<file path="config.mk">
export PLATFORM = ihp-sg13g2
export DESIGN_NAME = serial_subtract_ctrl
export DESIGN_NICKNAME = d
export VERILOG_FILES = /design/src/rtl/serial_subtract_ctrl_pkg.sv /design/src/rtl/serial_subtract_ctrl_fs_bit_cell.sv /design/src/rtl/serial_subtract_ctrl.sv
export SDC_FILE = /design/constraint.sdc
export NUM_CORES = 1
export LEC_CHECK = 0
export ABC_AREA = 1
export ABC_CLOCK_PERIOD_IN_PS = 1100
export BUFFER_PORTS_ARGS = -buffer_cell sg13g2_buf_2
export CAP_MARGIN = 20
export CELL_PAD_IN_SITES_DETAIL_PLACEMENT = 1
export CELL_PAD_IN_SITES_GLOBAL_PLACEMENT = 1
export CORE_MARGIN = 22
export CORE_UTILIZATION = 25
export DETAILED_ROUTE_END_ITERATION = 8
export PLACE_DENSITY = 0.51
export SYNTH_ARGS = -nofsm -noshare
export SYNTH_HDL_FRONTEND = slang
export SYNTH_HIERARCHICAL = 1
export SYNTH_SLANG_ARGS = --single-unit
</file>
<file path="constraint.sdc">
create_clock -name clk -period 1.1 [get_ports clk]
set_input_delay 0.165 -clock clk [delete_from_list [all_inputs] [get_ports clk]]
set_output_delay 0.165 -clock clk [all_outputs]
set_load 0.05 [all_outputs]
</file>
<file path="src/rtl/serial_subtract_ctrl_pkg.sv">
// rtl/serial_subtract_ctrl_pkg.sv - state encodings and default width for the bit-serial subtractor
package serial_subtract_ctrl_pkg;

  localparam int DEFAULT_WIDTH = 8;

  typedef enum logic [1:0] {
    ST_IDLE  = 2'd0,
    ST_SHIFT = 2'd1,
    ST_DONE  = 2'd2
  } state_t;

endpackage

</file>
<file path="src/rtl/serial_subtract_ctrl_fs_bit_cell.sv">
// rtl/serial_subtract_ctrl_fs_bit_cell.sv - combinational 1-bit full subtractor cell
module fs_bit_cell (
  input  logic a,
  input  logic b,
  input  logic borrowin,
  output logic diff,
  output logic borrowOut
);

  assign diff      = a ^ b ^ borrowin;
  assign borrowOut = (~a & (b | borrowin)) | (b & borrowin);

endmodule

</file>
<file path="src/rtl/serial_subtract_ctrl.sv">
// rtl/serial_subtract_ctrl.sv - LSB-first bit-serial subtractor sequencing one shared full-subtract cell
module serial_subtract_ctrl
  import serial_subtract_ctrl_pkg::*;
#(
  parameter int WIDTH = DEFAULT_WIDTH
) (
  input  logic             clk,
  input  logic             rst_n,
  input  logic             start,
  input  logic [WIDTH-1:0] a,
  input  logic [WIDTH-1:0] b,
  input  logic             borrowin,
  output logic             busy,
  output logic             done,
  output logic [WIDTH-1:0] diff,
  output logic             borrowOut
);

  localparam int CNTW = $clog2(WIDTH);
  localparam logic [CNTW-1:0] CNT_LAST = CNTW'(WIDTH - 1);

  state_t           state_q;
  state_t           state_d;
  logic [WIDTH-1:0] a_sh;
  logic [WIDTH-1:0] b_sh;
  logic [WIDTH-1:0] r_sh;
  logic             brw;
  logic [CNTW-1:0]  cnt;
  logic             cell_d;
  logic             cell_bo;
  logic             last_bit;

  fs_bit_cell u_cell (
    .a        (a_sh[0]),
    .b        (b_sh[0]),
    .borrowin (brw),
    .diff     (cell_d),
    .borrowOut(cell_bo)
  );

  assign last_bit = (cnt == CNT_LAST);

  always_ff @(posedge clk or negedge rst_n) begin
    if (!rst_n) state_q <= ST_IDLE;
    else        state_q <= state_d;
  end

  // Unused encodings fall to the default branch and return to IDLE.
  always_comb begin
    state_d = ST_IDLE;
    busy    = 1'b0;
    done    = 1'b0;
    case (state_q)
      ST_IDLE: begin
        state_d = start ? ST_SHIFT : ST_IDLE;
      end
      ST_SHIFT: begin
        busy    = 1'b1;
        state_d = last_bit ? ST_DONE : ST_SHIFT;
      end
      ST_DONE: begin
        done    = 1'b1;
        state_d = ST_IDLE;
      end
      default: state_d = ST_IDLE;
    endcase
  end

  always_ff @(posedge clk or negedge rst_n) begin
    if (!rst_n) begin
      a_sh      <= '0;
      b_sh      <= '0;
      r_sh      <= '0;
      brw       <= 1'b0;
      cnt       <= '0;
      diff      <= '0;
      borrowOut <= 1'b0;
    end else begin
      case (state_q)
        ST_IDLE: begin
          if (start) begin
            a_sh <= a;
            b_sh <= b;
            brw  <= borrowin;
            cnt  <= '0;
          end
        end
        ST_SHIFT: begin
          r_sh <= {cell_d, r_sh[WIDTH-1:1]};
          a_sh <= a_sh >> 1;
          b_sh <= b_sh >> 1;
          brw  <= cell_bo;
          cnt  <= cnt + 1'b1;
          // Outputs only move on the final bit so they hold steady otherwise.
          if (last_bit) begin
            diff      <= {cell_d, r_sh[WIDTH-1:1]};
            borrowOut <= cell_bo;
          end
        end
        default: ;
      endcase
    end
  end

endmodule

</file>
# [Word level (Yosys, flattened, before mapping)]
# Index checks and enable logic that the tools add are counted.
[word_totals] reg_bits=39 in_bits=20 output_inout_bits=11 wordCells=37
[classes] n_addsub=1 eq_ne=4 mux=13 bitwise_logic=7 n_reduce_logical=4
[op_table] op="$pmux 8 s2" count=2
[op_table] op="$mux 8" count=2
[op_table] op="$pmux 3 s2" count=1
[op_table] op="$mux 1" count=4
[op_table] op="$pmux 2 s2" count=1
[op_table] op="$reduce_and 2->1" count=2
[op_table] op="$add 3x1->3 const B" count=1
[op_table] op="$eq 3x3->1 const B" count=1
[op_table] op="$mux 3" count=1
[op_table] op="$and 1x1->1" count=2
[op_table] op="$eq 2x1->1 const B" count=1
[op_table] op="$eq 2x2->1 const B" count=1
[op_table] op="$logic_not 2->1" count=1
[op_table] op="$mux 2" count=1
[op_table] op="$ne 2x2->1 const B" count=1
[op_table] op="$or 1x1->1" count=2
[op_table] op="$pmux 1 s2" count=1
[op_table] op="$reduce_bool 2->1" count=1
[op_table] op="$xor 1x1->1" count=2
[op_table] op="$not 1->1" count=1

# [Logic depth before layout (Yosys ltp)]
# Gate-level depths: netlist of run 1.
[depth] ltp_word=4 depth_mapped=7 depth_no_buf=6

# [Cells and area by module]
# The synthesis of run 1 kept the hierarchy.
[modules_own_cells] mod="serial_subtract_ctrl" n_inst=1 cells_each=196 area_each_um2=3226.0 seq_area_each_um2=1861.6
[modules_own_cells] mod="fs_bit_cell" n_inst=1 cells_each=12 area_each_um2=96.2 seq_area_each_um2=0.0

# [Least setup slack after synthesis of run 1]
# Ideal clock, no wire load.
[synth_timing] path_type="flip-flop to flip-flop" start="reg state_q[0]" end="reg cnt[1]" setup_time_ps=130 arrival_time_ps=665 required_time_ps=970 setup_slack_ps=305 path_stages_with_launch=7 n_path_buf=2 period_less_slack_ps=795 cell_sequence="dfrbpq_1 > buf_16 > inv_8 > nor2_2 > buf_8 > nand3_1 > o21ai_1"
[synth_between] elab_chain_len=3 word_cells_on_any_way=6 classes_between="eq/ne: 2; mux: 1; reduce/logical: 3"
[synth_rtl] element="from (decl)" line="serial_subtract_ctrl.sv:22" text="state_t state_q;"
[synth_rtl] element="from (signal assigned)" line="serial_subtract_ctrl.sv:45" text="else state_q <= state_d;"
[synth_rtl] element="$eq 2x1->1 or $logic_not 2->1 (tied branches)" line="serial_subtract_ctrl.sv:79" text="case (state_q)"
[synth_rtl] element="$reduce_bool 2->1 (no line) or $ne 2x2->1 (tied branches)"
[synth_rtl] element="$reduce_and 2->1 (no line)"
[synth_rtl] element="to (signal assigned)" line="serial_subtract_ctrl.sv:93" text="cnt <= cnt + 1'b1;"
[synth_rtl] element="to (decl)" line="serial_subtract_ctrl.sv:28" text="logic [CNTW-1:0] cnt;"
# Parallel ways exist; a longest one is shown, timed or not.
# A chain may end at the register's enable or synchronous reset.

# [Worst setup path after layout of run 1]
[layout_timing] start="reg state_q[0]" end="out busy"
[layout_between] elab_chain_len=2
[layout_rtl] element="$eq 2x1->1" line="serial_subtract_ctrl.sv:53" text="case (state_q)"
[layout_rtl] element="$mux 1" line="serial_subtract_ctrl.sv:53"
[layout_rtl] element="to (decl)" line="serial_subtract_ctrl.sv:13" text="output logic busy,"
# No other way between the ends.

==> results of run 1 <==
[flip-flops by register name (all words and copies together) (netlist names)]
name / flops
a_sh: 8
diff: 8
r_sh: 7
borrowOut: 1
brw: 1
state_q: 2
b_sh: 8
cnt: 3
[area by class of cell]
class	instances	area [µm²]	share of cell area (%)
Clock buffer	9	130.6	3.391
Clock inverter	2	10.89	0.2826
Inverter	17	112.5	2.920
Multi-Input combinational cell	143	1183	30.71
Sequential cell	38	1863	48.37
Timing Repair Buffer	58	551.6	14.32
[placed cells by master, fill, tap and decap left out]
cell and count:
nor2_1 7, dfrbpq_1 37, inv_1 14, mux2_1 1
a21oi_1 3, o21ai_1 9, nand2_2 5, nand2_1 67
nor2_2 1, buf_2 36, inv_2 4, buf_1 18
nand2b_1 2, buf_4 9, inv_8 1, nand3_1 48
buf_8 4, dfrbpq_2 1
[power groups by stage]
stage	Combinational [µW]	Sequential, µW	Clock, µW
finish	1750	2890	626
global route	1960	2940	707
CTS	1760	2900	656
detailed placement	1750	2920	0
global placement	1730	2920	0
floorplan	1150	3070	0
[per-layer routing]
| metal | share of wire [%] | GRT usage [%] |
|---|---|---|
| Metal2 | 56 | 8.817 |
| Metal3 | 44 | 5.973 |
| Metal4 | 0.092 | 0 |
| Metal5 | 0 | 0 |
[worst register-to-register path, delay by kind of cell (launching register included)]
kind | cells | stage delay (ns)
flip-flops | 1 | 0.22
AND/OR/NAND/NOR | 4 | 0.34
buffers and inverters | 2 | 0.26
[kinds of logic (layout without fill, tap and decap cells)]
group	after synthesis	in the layout	synth area share [%]
AND/OR/NAND/NOR	130	130	31.79
flip-flops	38	38	56.03
buffers and inverters	27	86	8.356
AO/OA/AOI/OAI	12	12	3.277
multiplexers	1	1	0.5461
[path summary, 6_finish.rpt]
path	from	slack (ns)	to
max	state_q[0]	0.08	busy
min	b[7]	0.12	b_sh[7]
max reg2reg	cnt[0]	0.18	diff[7]
min reg2reg	diff[2]	0.29	diff[2]
max in group asynchronous	rst_n	0.60	a_sh[1]
min in group asynchronous	rst_n	0.20	b_sh[5]
[what timing repair did]
item | in CTS | in global routing
pin swaps | 0 | 1
setup buffers | 0 | 3
setup endpoints to repair | 1 | 1
hold buffers | 0 | 0
cloned | 0 | 0
resized for setup | 1 | 0
[cell usage after synthesis]
master,number
nand2_1,67
nand3_1,48
dfrbpq_1,38
inv_1,12
o21ai_1,9
nor2_1,7
nand2_2,5
inv_2,4
a21oi_1,3
buf_1,3
buf_2,3
buf_8,3
nand2b_1,2
buf_16,1
inv_8,1
mux2_1,1
nor2_2,1
[metrics by stage]
step	hold slack, ns	instance area (µm²)	util [%]	instances
floorplan	0.2620	3322	-	208
global placement	0.2746	3687	28.34	253
detailed placement	0.2774	3687	28.34	253
CTS	0.1000	3830	29.44	264
global route	0.09052	3852	29.61	267
finish	0.1158	3852	29.61	267
==> impl_metrics.env, run 1 <==
export IMPL_wl_metal2_mm=3.650
export IMPL_drc=0
export IMPL_ctsLongestPathBuffers=2
export IMPL_clkSinkCount=38
export IMPL_post_dp_hpwl_mm=5.043
export IMPL_power_uw=5264
export IMPL_dieArea_um2=25370
export IMPL_cp_slowest_cell="dfrbpq_2"
export IMPL_synth_cells=208
export IMPL_drt_wl_total_mm=6.551
export IMPL_drive_above_1_share_pct=22.85
export IMPL_cp_required_ns=0.94
export IMPL_fmax_mhz=981.8
export IMPL_vias_per_cell=5.566
export IMPL_synth_top_area_share_pct=56.03
export IMPL_p_leak_uw=0.5673
export IMPL_timing_final_ws_setup_ns=0.08149
export IMPL_start_kind="register"
export IMPL_hold_class="primary input to register"
export IMPL_grt_pass1_wl_mm=10.27
export IMPL_grt_pass1_vias=1672
export IMPL_power_density_nw_per_um2=1367
export IMPL_start_util_pct=25.54
export IMPL_routed_via_count=1486
export IMPL_cts_made_buffers=9
export IMPL_max_slew_margin_pct=90.90
export IMPL_grt_start_max_net_pins=9
export IMPL_grt_usage_pct=3.616
export IMPL_synth_top_area_cell="dfrbpq_1"
export IMPL_drt_initial_drc_count=95
export IMPL_finalMaxSlewViolations=0
export IMPL_rsz0062_at_grt="no"
export IMPL_nWellTaps=0
export IMPL_grt_antenna_before_repair=0
export IMPL_fin_nets=287
export IMPL_synth_cell_types=17
export IMPL_end_kind="output pin"
export IMPL_routabilityCongestion=0.4914
export IMPL_r2r_cells=6
export IMPL_die_x_um=159.3
export IMPL_wl_metal3_mm=2.894
export IMPL_fill_cells=963
export IMPL_cp_arrival_ns=0.85
export IMPL_root_buffer="buf_4"
export IMPL_vdd_drop_max_v=0.01034
export IMPL_synth_avg_cell_area_um2=15.97
export IMPL_syn_nets=228
export IMPL_ys_ff_latch=38
export IMPL_clkPwrFrac_pct=11.9
export IMPL_clk_pin_slew_worst_paths_ns=0.04
export IMPL_area_growth_synth_to_final_pct=15.95
export IMPL_setup_tns_ns=0
export IMPL_crit_buf_inv=3
export IMPL_period_minus_slack_ns=1.019
export IMPL_p_int_uw=3633
export IMPL_die_h_um=159.3
export IMPL_antenna_cells=0
export IMPL_slowest_delay_ns=0.23
export IMPL_hold_violations=0
export IMPL_ant_nets=0
export IMPL_p_sw_share_pct=30.98
export IMPL_clk_latency_ns=0.23
export IMPL_critPathTopFamily="buffers and inverters"
export IMPL_rows=30
export IMPL_whs_path_depth=3
export IMPL_seq_power_share_pct=55.0
export IMPL_firstDrtPassIters=4
export IMPL_skew_ns=0.004329
export IMPL_ys_seq_area_share_pct=56.03
export IMPL_pwr_share_comb_pct=33.2
export IMPL_crit_type="register to output pin"
export IMPL_maxCapViolations=0
export IMPL_h_tree_depth=3
export IMPL_path_max_fanout=7
export IMPL_setup_viol=0
export IMPL_crit_cells=4
export IMPL_ios=31
export IMPL_yosys_warnings=4
export IMPL_wl_metal4_um=6
export IMPL_cts_tree="done"
export IMPL_grt_overflow_total=0
export IMPL_path_cells="inv_8 > nor2_2 > buf_8 > buf_2"
export IMPL_period_share_pct=92.59
export IMPL_pre_cts_ws_ns=0.1665
export IMPL_p_sw_uw=1631
export IMPL_coreArea_um2=13010
export IMPL_routedWlPerCell_um=24.54
export IMPL_netlist_area_um2=3322
export IMPL_synth_area_leaders="dfrbpq_1 (56%), nand2_1 (15%), nand3_1 (13%)"
export IMPL_status="complete, no violations"
export IMPL_numPortBuffers=30
export IMPL_drv_fanout=0
export IMPL_worstMarginPinSlew_ns=0.2282
(Power assumes the default switching activity.)
==> run 2: changes to the inputs <==
--- a/config.mk
+++ b/config.mk
@@ -15,6 +15,7 @@
 export CORE_UTILIZATION = 25
 export DETAILED_ROUTE_END_ITERATION = 8
 export PLACE_DENSITY = 0.51
+export REMOVE_ABC_BUFFERS = 1
 export SYNTH_ARGS = -nofsm -noshare
 export SYNTH_HDL_FRONTEND = slang
 export SYNTH_HIERARCHICAL = 1
==> run 2 against run 1 <==
  * Register-to-register slack got worse by 0.04 ns
  * Via count increased by 1.1%
  * Design area decreased by 0.14%
  * Sequential cell count is the same
  * Largest cell class unchanged
  * Final cell count decreased by 0.37%
  * Largest power group unchanged
  * Critical path type unchanged
==> impl_metrics.env, run 2 (same netlist as run 1, synthesis figures left out) <==
export IMPL_fin_nets=286
export IMPL_clk_pin_slew_worst_paths_ns=0.04
export IMPL_period_share_pct=90.53
export IMPL_path_max_fanout=6
export IMPL_rows=30
export IMPL_routabilityCongestion=0.4951
export IMPL_timing_final_ws_setup_ns=0.1042
export IMPL_grt_overflow_total=0
export IMPL_final_cells=266
export IMPL_reg_top3="a_sh: 8 flops, b_sh: 8 flops, diff: 8 flops"
export IMPL_clkSinkCount=38
export IMPL_area_growth_synth_to_final_pct=15.78
export IMPL_hold_violations=0
export IMPL_drt_wl_total_mm=6.710
export IMPL_power_density_nw_per_um2=1371
export IMPL_h_tree_depth=3
export IMPL_start_kind="register"
export IMPL_end_kind="output pin"
export IMPL_nWellTaps=0
export IMPL_max_slew_margin_pct=85.68
export IMPL_numPortBuffers=30
export IMPL_crit_type="register to output pin"
export IMPL_status="complete, no violations"
export IMPL_routed_via_count=1503
export IMPL_skew_ns=0.005157
export IMPL_grt_start_max_net_pins=9
export IMPL_hold_ws_ns=0.09714
export IMPL_grt_usage_pct=3.713
export IMPL_multiInputGateArea_um2=1183
export IMPL_die_x_um=159.3
export IMPL_cts_tree="done"
export IMPL_ctsLongestPathBuffers=2
export IMPL_ios=31
export IMPL_vdd_drop_max_v=0.01249
export IMPL_setup_tns_ns=0
export IMPL_grt_antenna_before_repair=0
export IMPL_fmax_mhz=1004
export IMPL_drive_above_1_share_pct=22.93
export IMPL_rsz0062_at_grt="no"
export IMPL_pre_cts_ws_ns=0.1173
export IMPL_worstMarginPinSlew_ns=0.3592
export IMPL_clk_latency_ns=0.23
export IMPL_grt_pass1_vias=1668
export IMPL_vias_per_cell=5.650
export IMPL_hold_class="primary input to register"
export IMPL_maxCapViolations=0
export IMPL_drc=0
export IMPL_ant_nets=0
export IMPL_period_minus_slack_ns=0.9958
export IMPL_die_h_um=159.3
export IMPL_drv_fanout=0
export IMPL_dieArea_um2=25370
export IMPL_fill_cells=965
export IMPL_cp_required_ns=0.94
export IMPL_routedWlPerCell_um=25.23
export IMPL_p_leak_uw=0.5682
export IMPL_cp_arrival_ns=0.83
export IMPL_cts_hold_buffers=0
export IMPL_start_util_pct=25.54
export IMPL_coreArea_um2=13010
export IMPL_root_buffer="buf_4"
export IMPL_drt_initial_drc_count=80
export IMPL_register_area_um2=1863
export IMPL_setup_viol=0
export IMPL_antenna_cells=0
export IMPL_finalMaxSlewViolations=0
export IMPL_layout_common_cells="nand2_1 (67), nand3_1 (48), dfrbpq_1 (37), buf_2 (34), buf_1 (17)"
export IMPL_firstDrtPassIters=3
export IMPL_cts_made_buffers=9
export IMPL_final_common_cell="nand2_1"
export IMPL_post_dp_hpwl_mm=5.117
export IMPL_place_inst=255
export IMPL_grt_pass1_wl_mm=10.45
run 2: power by group:
group	internal, µW	switching, µW	total, µW
Combinational	640	1110	1750
Sequential	2680	223	2900
Clock	305	318	624
run 2: path summary, 6_finish.rpt:
kind | start | endpoint | slack (ns) | cells after the start
worst max-delay path | state_q[0] | done | 0.10 | 3
worst min-delay path | b[7] | b_sh[7] | 0.1 | 3
worst max register to register | cnt[0] | diff[0] | 0.14 | 5
worst min register to register | diff[3] | diff[3] | 0.29 | 2
max in group asynchronous | rst_n | a_sh[0] | 0.64 | 2
min in group asynchronous | rst_n | a_sh[7] | 0.32 | 2
run 2: per-stage QoR:
| step | utilization, % | power (µW) | cell area, µm² |
|---|---|---|---|
| after floorplan | - | 3970 | 3157 |
| after global placement | 28.37 | 4655 | 3690 |
| after detailed placement | 28.37 | 4677 | 3690 |
| after CTS | 29.57 | 5347 | 3847 |
| after global routing | 29.57 | 5612 | 3847 |
| final | 29.57 | 5274 | 3847 |
run 2: area by class of cell:
cell class / instances / area share (%)
clock buffer: 9 / 3.396
clock inverter: 2 / 0.2830
inverter: 17 / 2.925
multi-input combinational: 143 / 30.75
sequential: 38 / 48.44
timing repair buffer: 57 / 14.20
run 2: metal layers:
metal | wire length [µm] | global-route usage (%) | vias up
Metal5 | 0 | 0 | -
Metal1 | - | - | 817
Metal4 | 0 | 0 | 0
Metal2 | 3601 | 8.888 | 686
Metal3 | 3108 | 6.258 | 0
run 2: worst max-delay path: stages (launching register included):
cell      delay [ns]
dfrbpq_2        0.23
buf_1           0.16
nor2_1          0.07
buf_2           0.14
run 2: what timing repair did:
| action | 4_1_cts | 5_1_grt |
|---|---|---|
| pin swaps | 0 | 0 |
| hold endpoints to repair | 0 | 0 |
| setup buffers | 1 | 0 |
| setup endpoints to repair | 2 | 1 |
| gates resized for setup | 2 | 1 |
==> run 3: changes to the inputs <==
--- a/config.mk
+++ b/config.mk
@@ -6,14 +6,15 @@
 export NUM_CORES = 1
 export LEC_CHECK = 0
 export ABC_AREA = 1
-export ABC_CLOCK_PERIOD_IN_PS = 1100
 export BUFFER_PORTS_ARGS = -buffer_cell sg13g2_buf_2
 export CAP_MARGIN = 20
 export CELL_PAD_IN_SITES_DETAIL_PLACEMENT = 1
 export CELL_PAD_IN_SITES_GLOBAL_PLACEMENT = 1
 export CORE_MARGIN = 22
 export CORE_UTILIZATION = 25
+export CTS_CLUSTER_DIAMETER = 80
 export DETAILED_ROUTE_END_ITERATION = 8
+export HOLD_SLACK_MARGIN = 0.12
 export PLACE_DENSITY = 0.51
 export REMOVE_ABC_BUFFERS = 1
 export SYNTH_ARGS = -nofsm -noshare
==> run 3 against run 2 <==
  * Core utilization up 0.25 points
  * Clock power about the same
  * Setup slack barely moved
  * Sequential power hardly changed
  * Die area did not move
  * Combinational power hardly changed
  * Design area is 0.85% higher
  * Critical path depth unchanged
  * Total power about the same
  * Largest cell class unchanged
==> impl_metrics.env, run 3 (same netlist as run 1, synthesis figures left out) <==
export IMPL_status="complete, no violations"
export IMPL_wl_metal3_mm=3.097
export IMPL_r2r_setup_slack_ns=0.14
export IMPL_setup_viol=0
export IMPL_clkPwrFrac_pct=11.8
export IMPL_worstMarginPinSlew_ns=0.3592
export IMPL_drv_fanout=0
export IMPL_p_int_uw=3626
export IMPL_period_minus_slack_ns=0.9956
export IMPL_layout_common_cells="nand2_1 (67), nand3_1 (48), dfrbpq_1 (37), buf_2 (34), buf_1 (17)"
export IMPL_drt_initial_drc_count=76
export IMPL_final_common_cell="nand2_1"
export IMPL_cts_tree="done"
export IMPL_fmax_mhz=1004
export IMPL_p_sw_uw=1652
export IMPL_fill_cells=965
export IMPL_post_dp_hpwl_mm=5.117
export IMPL_crit_type="register to output pin"
export IMPL_clk_pin_slew_worst_paths_ns=0.04
export IMPL_fin_nets=288
export IMPL_multiInputGateArea_um2=1183
export IMPL_ctsLongestPathBuffers=2
export IMPL_numPortBuffers=30
export IMPL_max_slew_margin_pct=85.68
export IMPL_firstDrtPassIters=3
export IMPL_start_kind="register"
export IMPL_clkSinkCount=38
export IMPL_ant_nets=0
export IMPL_nWellTaps=0
export IMPL_critPathTopFamily="buffers and inverters"
export IMPL_routabilityCongestion=0.4951
export IMPL_cp_slowest_cell="dfrbpq_2"
export IMPL_drt_wl_total_mm=6.711
export IMPL_grt_start_max_net_pins=9
export IMPL_drive_above_1_share_pct=22.76
export IMPL_cp_required_ns=0.94
export IMPL_crit_buf_inv=2
export IMPL_grt_antenna_before_repair=0
export IMPL_grt_pass1_wl_mm=10.50
export IMPL_power_uw=5278
export IMPL_min_to="a_sh[2]"
export IMPL_rows=30
export IMPL_dieArea_um2=25370
export IMPL_r2r_cells=4
export IMPL_r2r_start="state_q[1]"
export IMPL_reg_top3="a_sh: 8 flops, b_sh: 8 flops, diff: 8 flops"
export IMPL_wl_metal2_mm=3.614
export IMPL_die_h_um=159.3
export IMPL_vias_per_cell=5.627
export IMPL_p_leak_uw=0.5666
export IMPL_pwr_share_comb_pct=33.2
export IMPL_start_util_pct=25.54
export IMPL_register_area_um2=1863
export IMPL_area_growth_synth_to_final_pct=16.77
export IMPL_path_max_fanout=6
export IMPL_h_tree_depth=3
export IMPL_antenna_cells=0
export IMPL_ios=31
export IMPL_p_sw_share_pct=31.30
export IMPL_coreArea_um2=13010
export IMPL_hold_start="a[2]"
export IMPL_hold_violations=0
export IMPL_period_share_pct=90.51
export IMPL_path_cells="buf_1 > nor2_1 > buf_2"
export IMPL_cp_arrival_ns=0.83
export IMPL_grt_pass1_vias=1673
export IMPL_slowest_delay_ns=0.23
export IMPL_die_x_um=159.3
export IMPL_end_kind="output pin"
export IMPL_hold_class="primary input to register"
export IMPL_power_density_nw_per_um2=1361
export IMPL_skew_ns=0.005210
export IMPL_startpoint="state_q[0]"
export IMPL_seq_power_share_pct=54.9
export IMPL_root_buffer="buf_4"
export IMPL_whs_path_depth=3
export IMPL_final_cells=268
export IMPL_routedWlPerCell_um=25.04
export IMPL_place_inst=255
export IMPL_grt_usage_pct=3.729
export IMPL_reg2reg_to="b_sh[5]"
export IMPL_routed_via_count=1508
export IMPL_cts_made_buffers=9
export IMPL_clk_latency_ns=0.23
export IMPL_maxCapViolations=0
export IMPL_drc=0
export IMPL_wl_metal4_um=0
export IMPL_setup_tns_ns=0
export IMPL_grt_overflow_total=0
export IMPL_vdd_drop_max_v=0.01249
export IMPL_rsz0062_at_grt="no"
export IMPL_finalMaxSlewViolations=0
## run 3: cell count changes in the layout (fill, tap and decap cells not counted)
| cell | change |
|---|---|
| dlygate4sd3_1 | +2 |
## run 3: cell type report
cell class / count / area share (%)
sequential: 38 / 48.04
multi-input combinational: 143 / 30.50
timing repair buffer: 59 / 14.92
clock buffer: 9 / 3.368
inverter: 17 / 2.900
clock inverter: 2 / 0.2806
## run 3: stage by stage
stage | instance area, µm² | util [%] | hold slack, ns | worst slack, ns
4_1_cts | 3879 | 29.82 | 0.1273 | 0.01161
5_1_grt | 3879 | 29.82 | 0.1250 | 0.03265
3_3_place_gp | 3690 | 28.37 | 0.2760 | 0.1154
3_5_place_dp | 3690 | 28.37 | 0.2793 | 0.1173
2_1_floorplan | 3157 | - | 0.2620 | -0.1803
6_report | 3879 | 29.82 | 0.1372 | 0.1044
## run 3: what timing repair did
action | CTS | global route
hold buffers | 2 | 0
endpoints found under the setup margin | 2 | 1
setup buffers | 1 | 0
hold endpoints to repair | 2 | 0
resized for setup | 2 | 1
## run 3: worst max path at each step
| stage | to | slack, ns | depth (start not counted) |
|---|---|---|---|
| 2_1_floorplan | borrowOut | -0.18 | 5 |
| 3_3_place_gp | a_sh[5] | 0.12 | 6 |
| 3_5_place_dp | a_sh[5] | 0.12 | 6 |
| 4_1_cts | busy | 0.01 | 5 |
| 5_1_grt | done | 0.03 | 3 |
| 6_report | done | 0.10 | 3 |
## run 3: power groups by stage
stage	clock (µW)	sequential, µW	combinational, µW
after floorplan	0	3090	878
after global routing	701	2940	1970
after CTS	651	2910	1790
final	624	2900	1750
after global placement	0	2920	1740
after detailed placement	0	2930	1750
## run 3: per-layer routing
| layer | global-route usage, % | vias to the layer above | part of all wire [%] |
|---|---|---|---|
| Metal1 | - | 821 | - |
| Metal2 | 8.959 | 687 | 54 |
| Metal3 | 6.258 | 0 | 46 |
| Metal4 | 0 | 0 | 0 |
| Metal5 | 0 | - | 0 |
## run 3: worst min-delay path: stages
cell	delay [ns]
buf_2	0.06
nand3_1	0.04
nand3_1	0.06
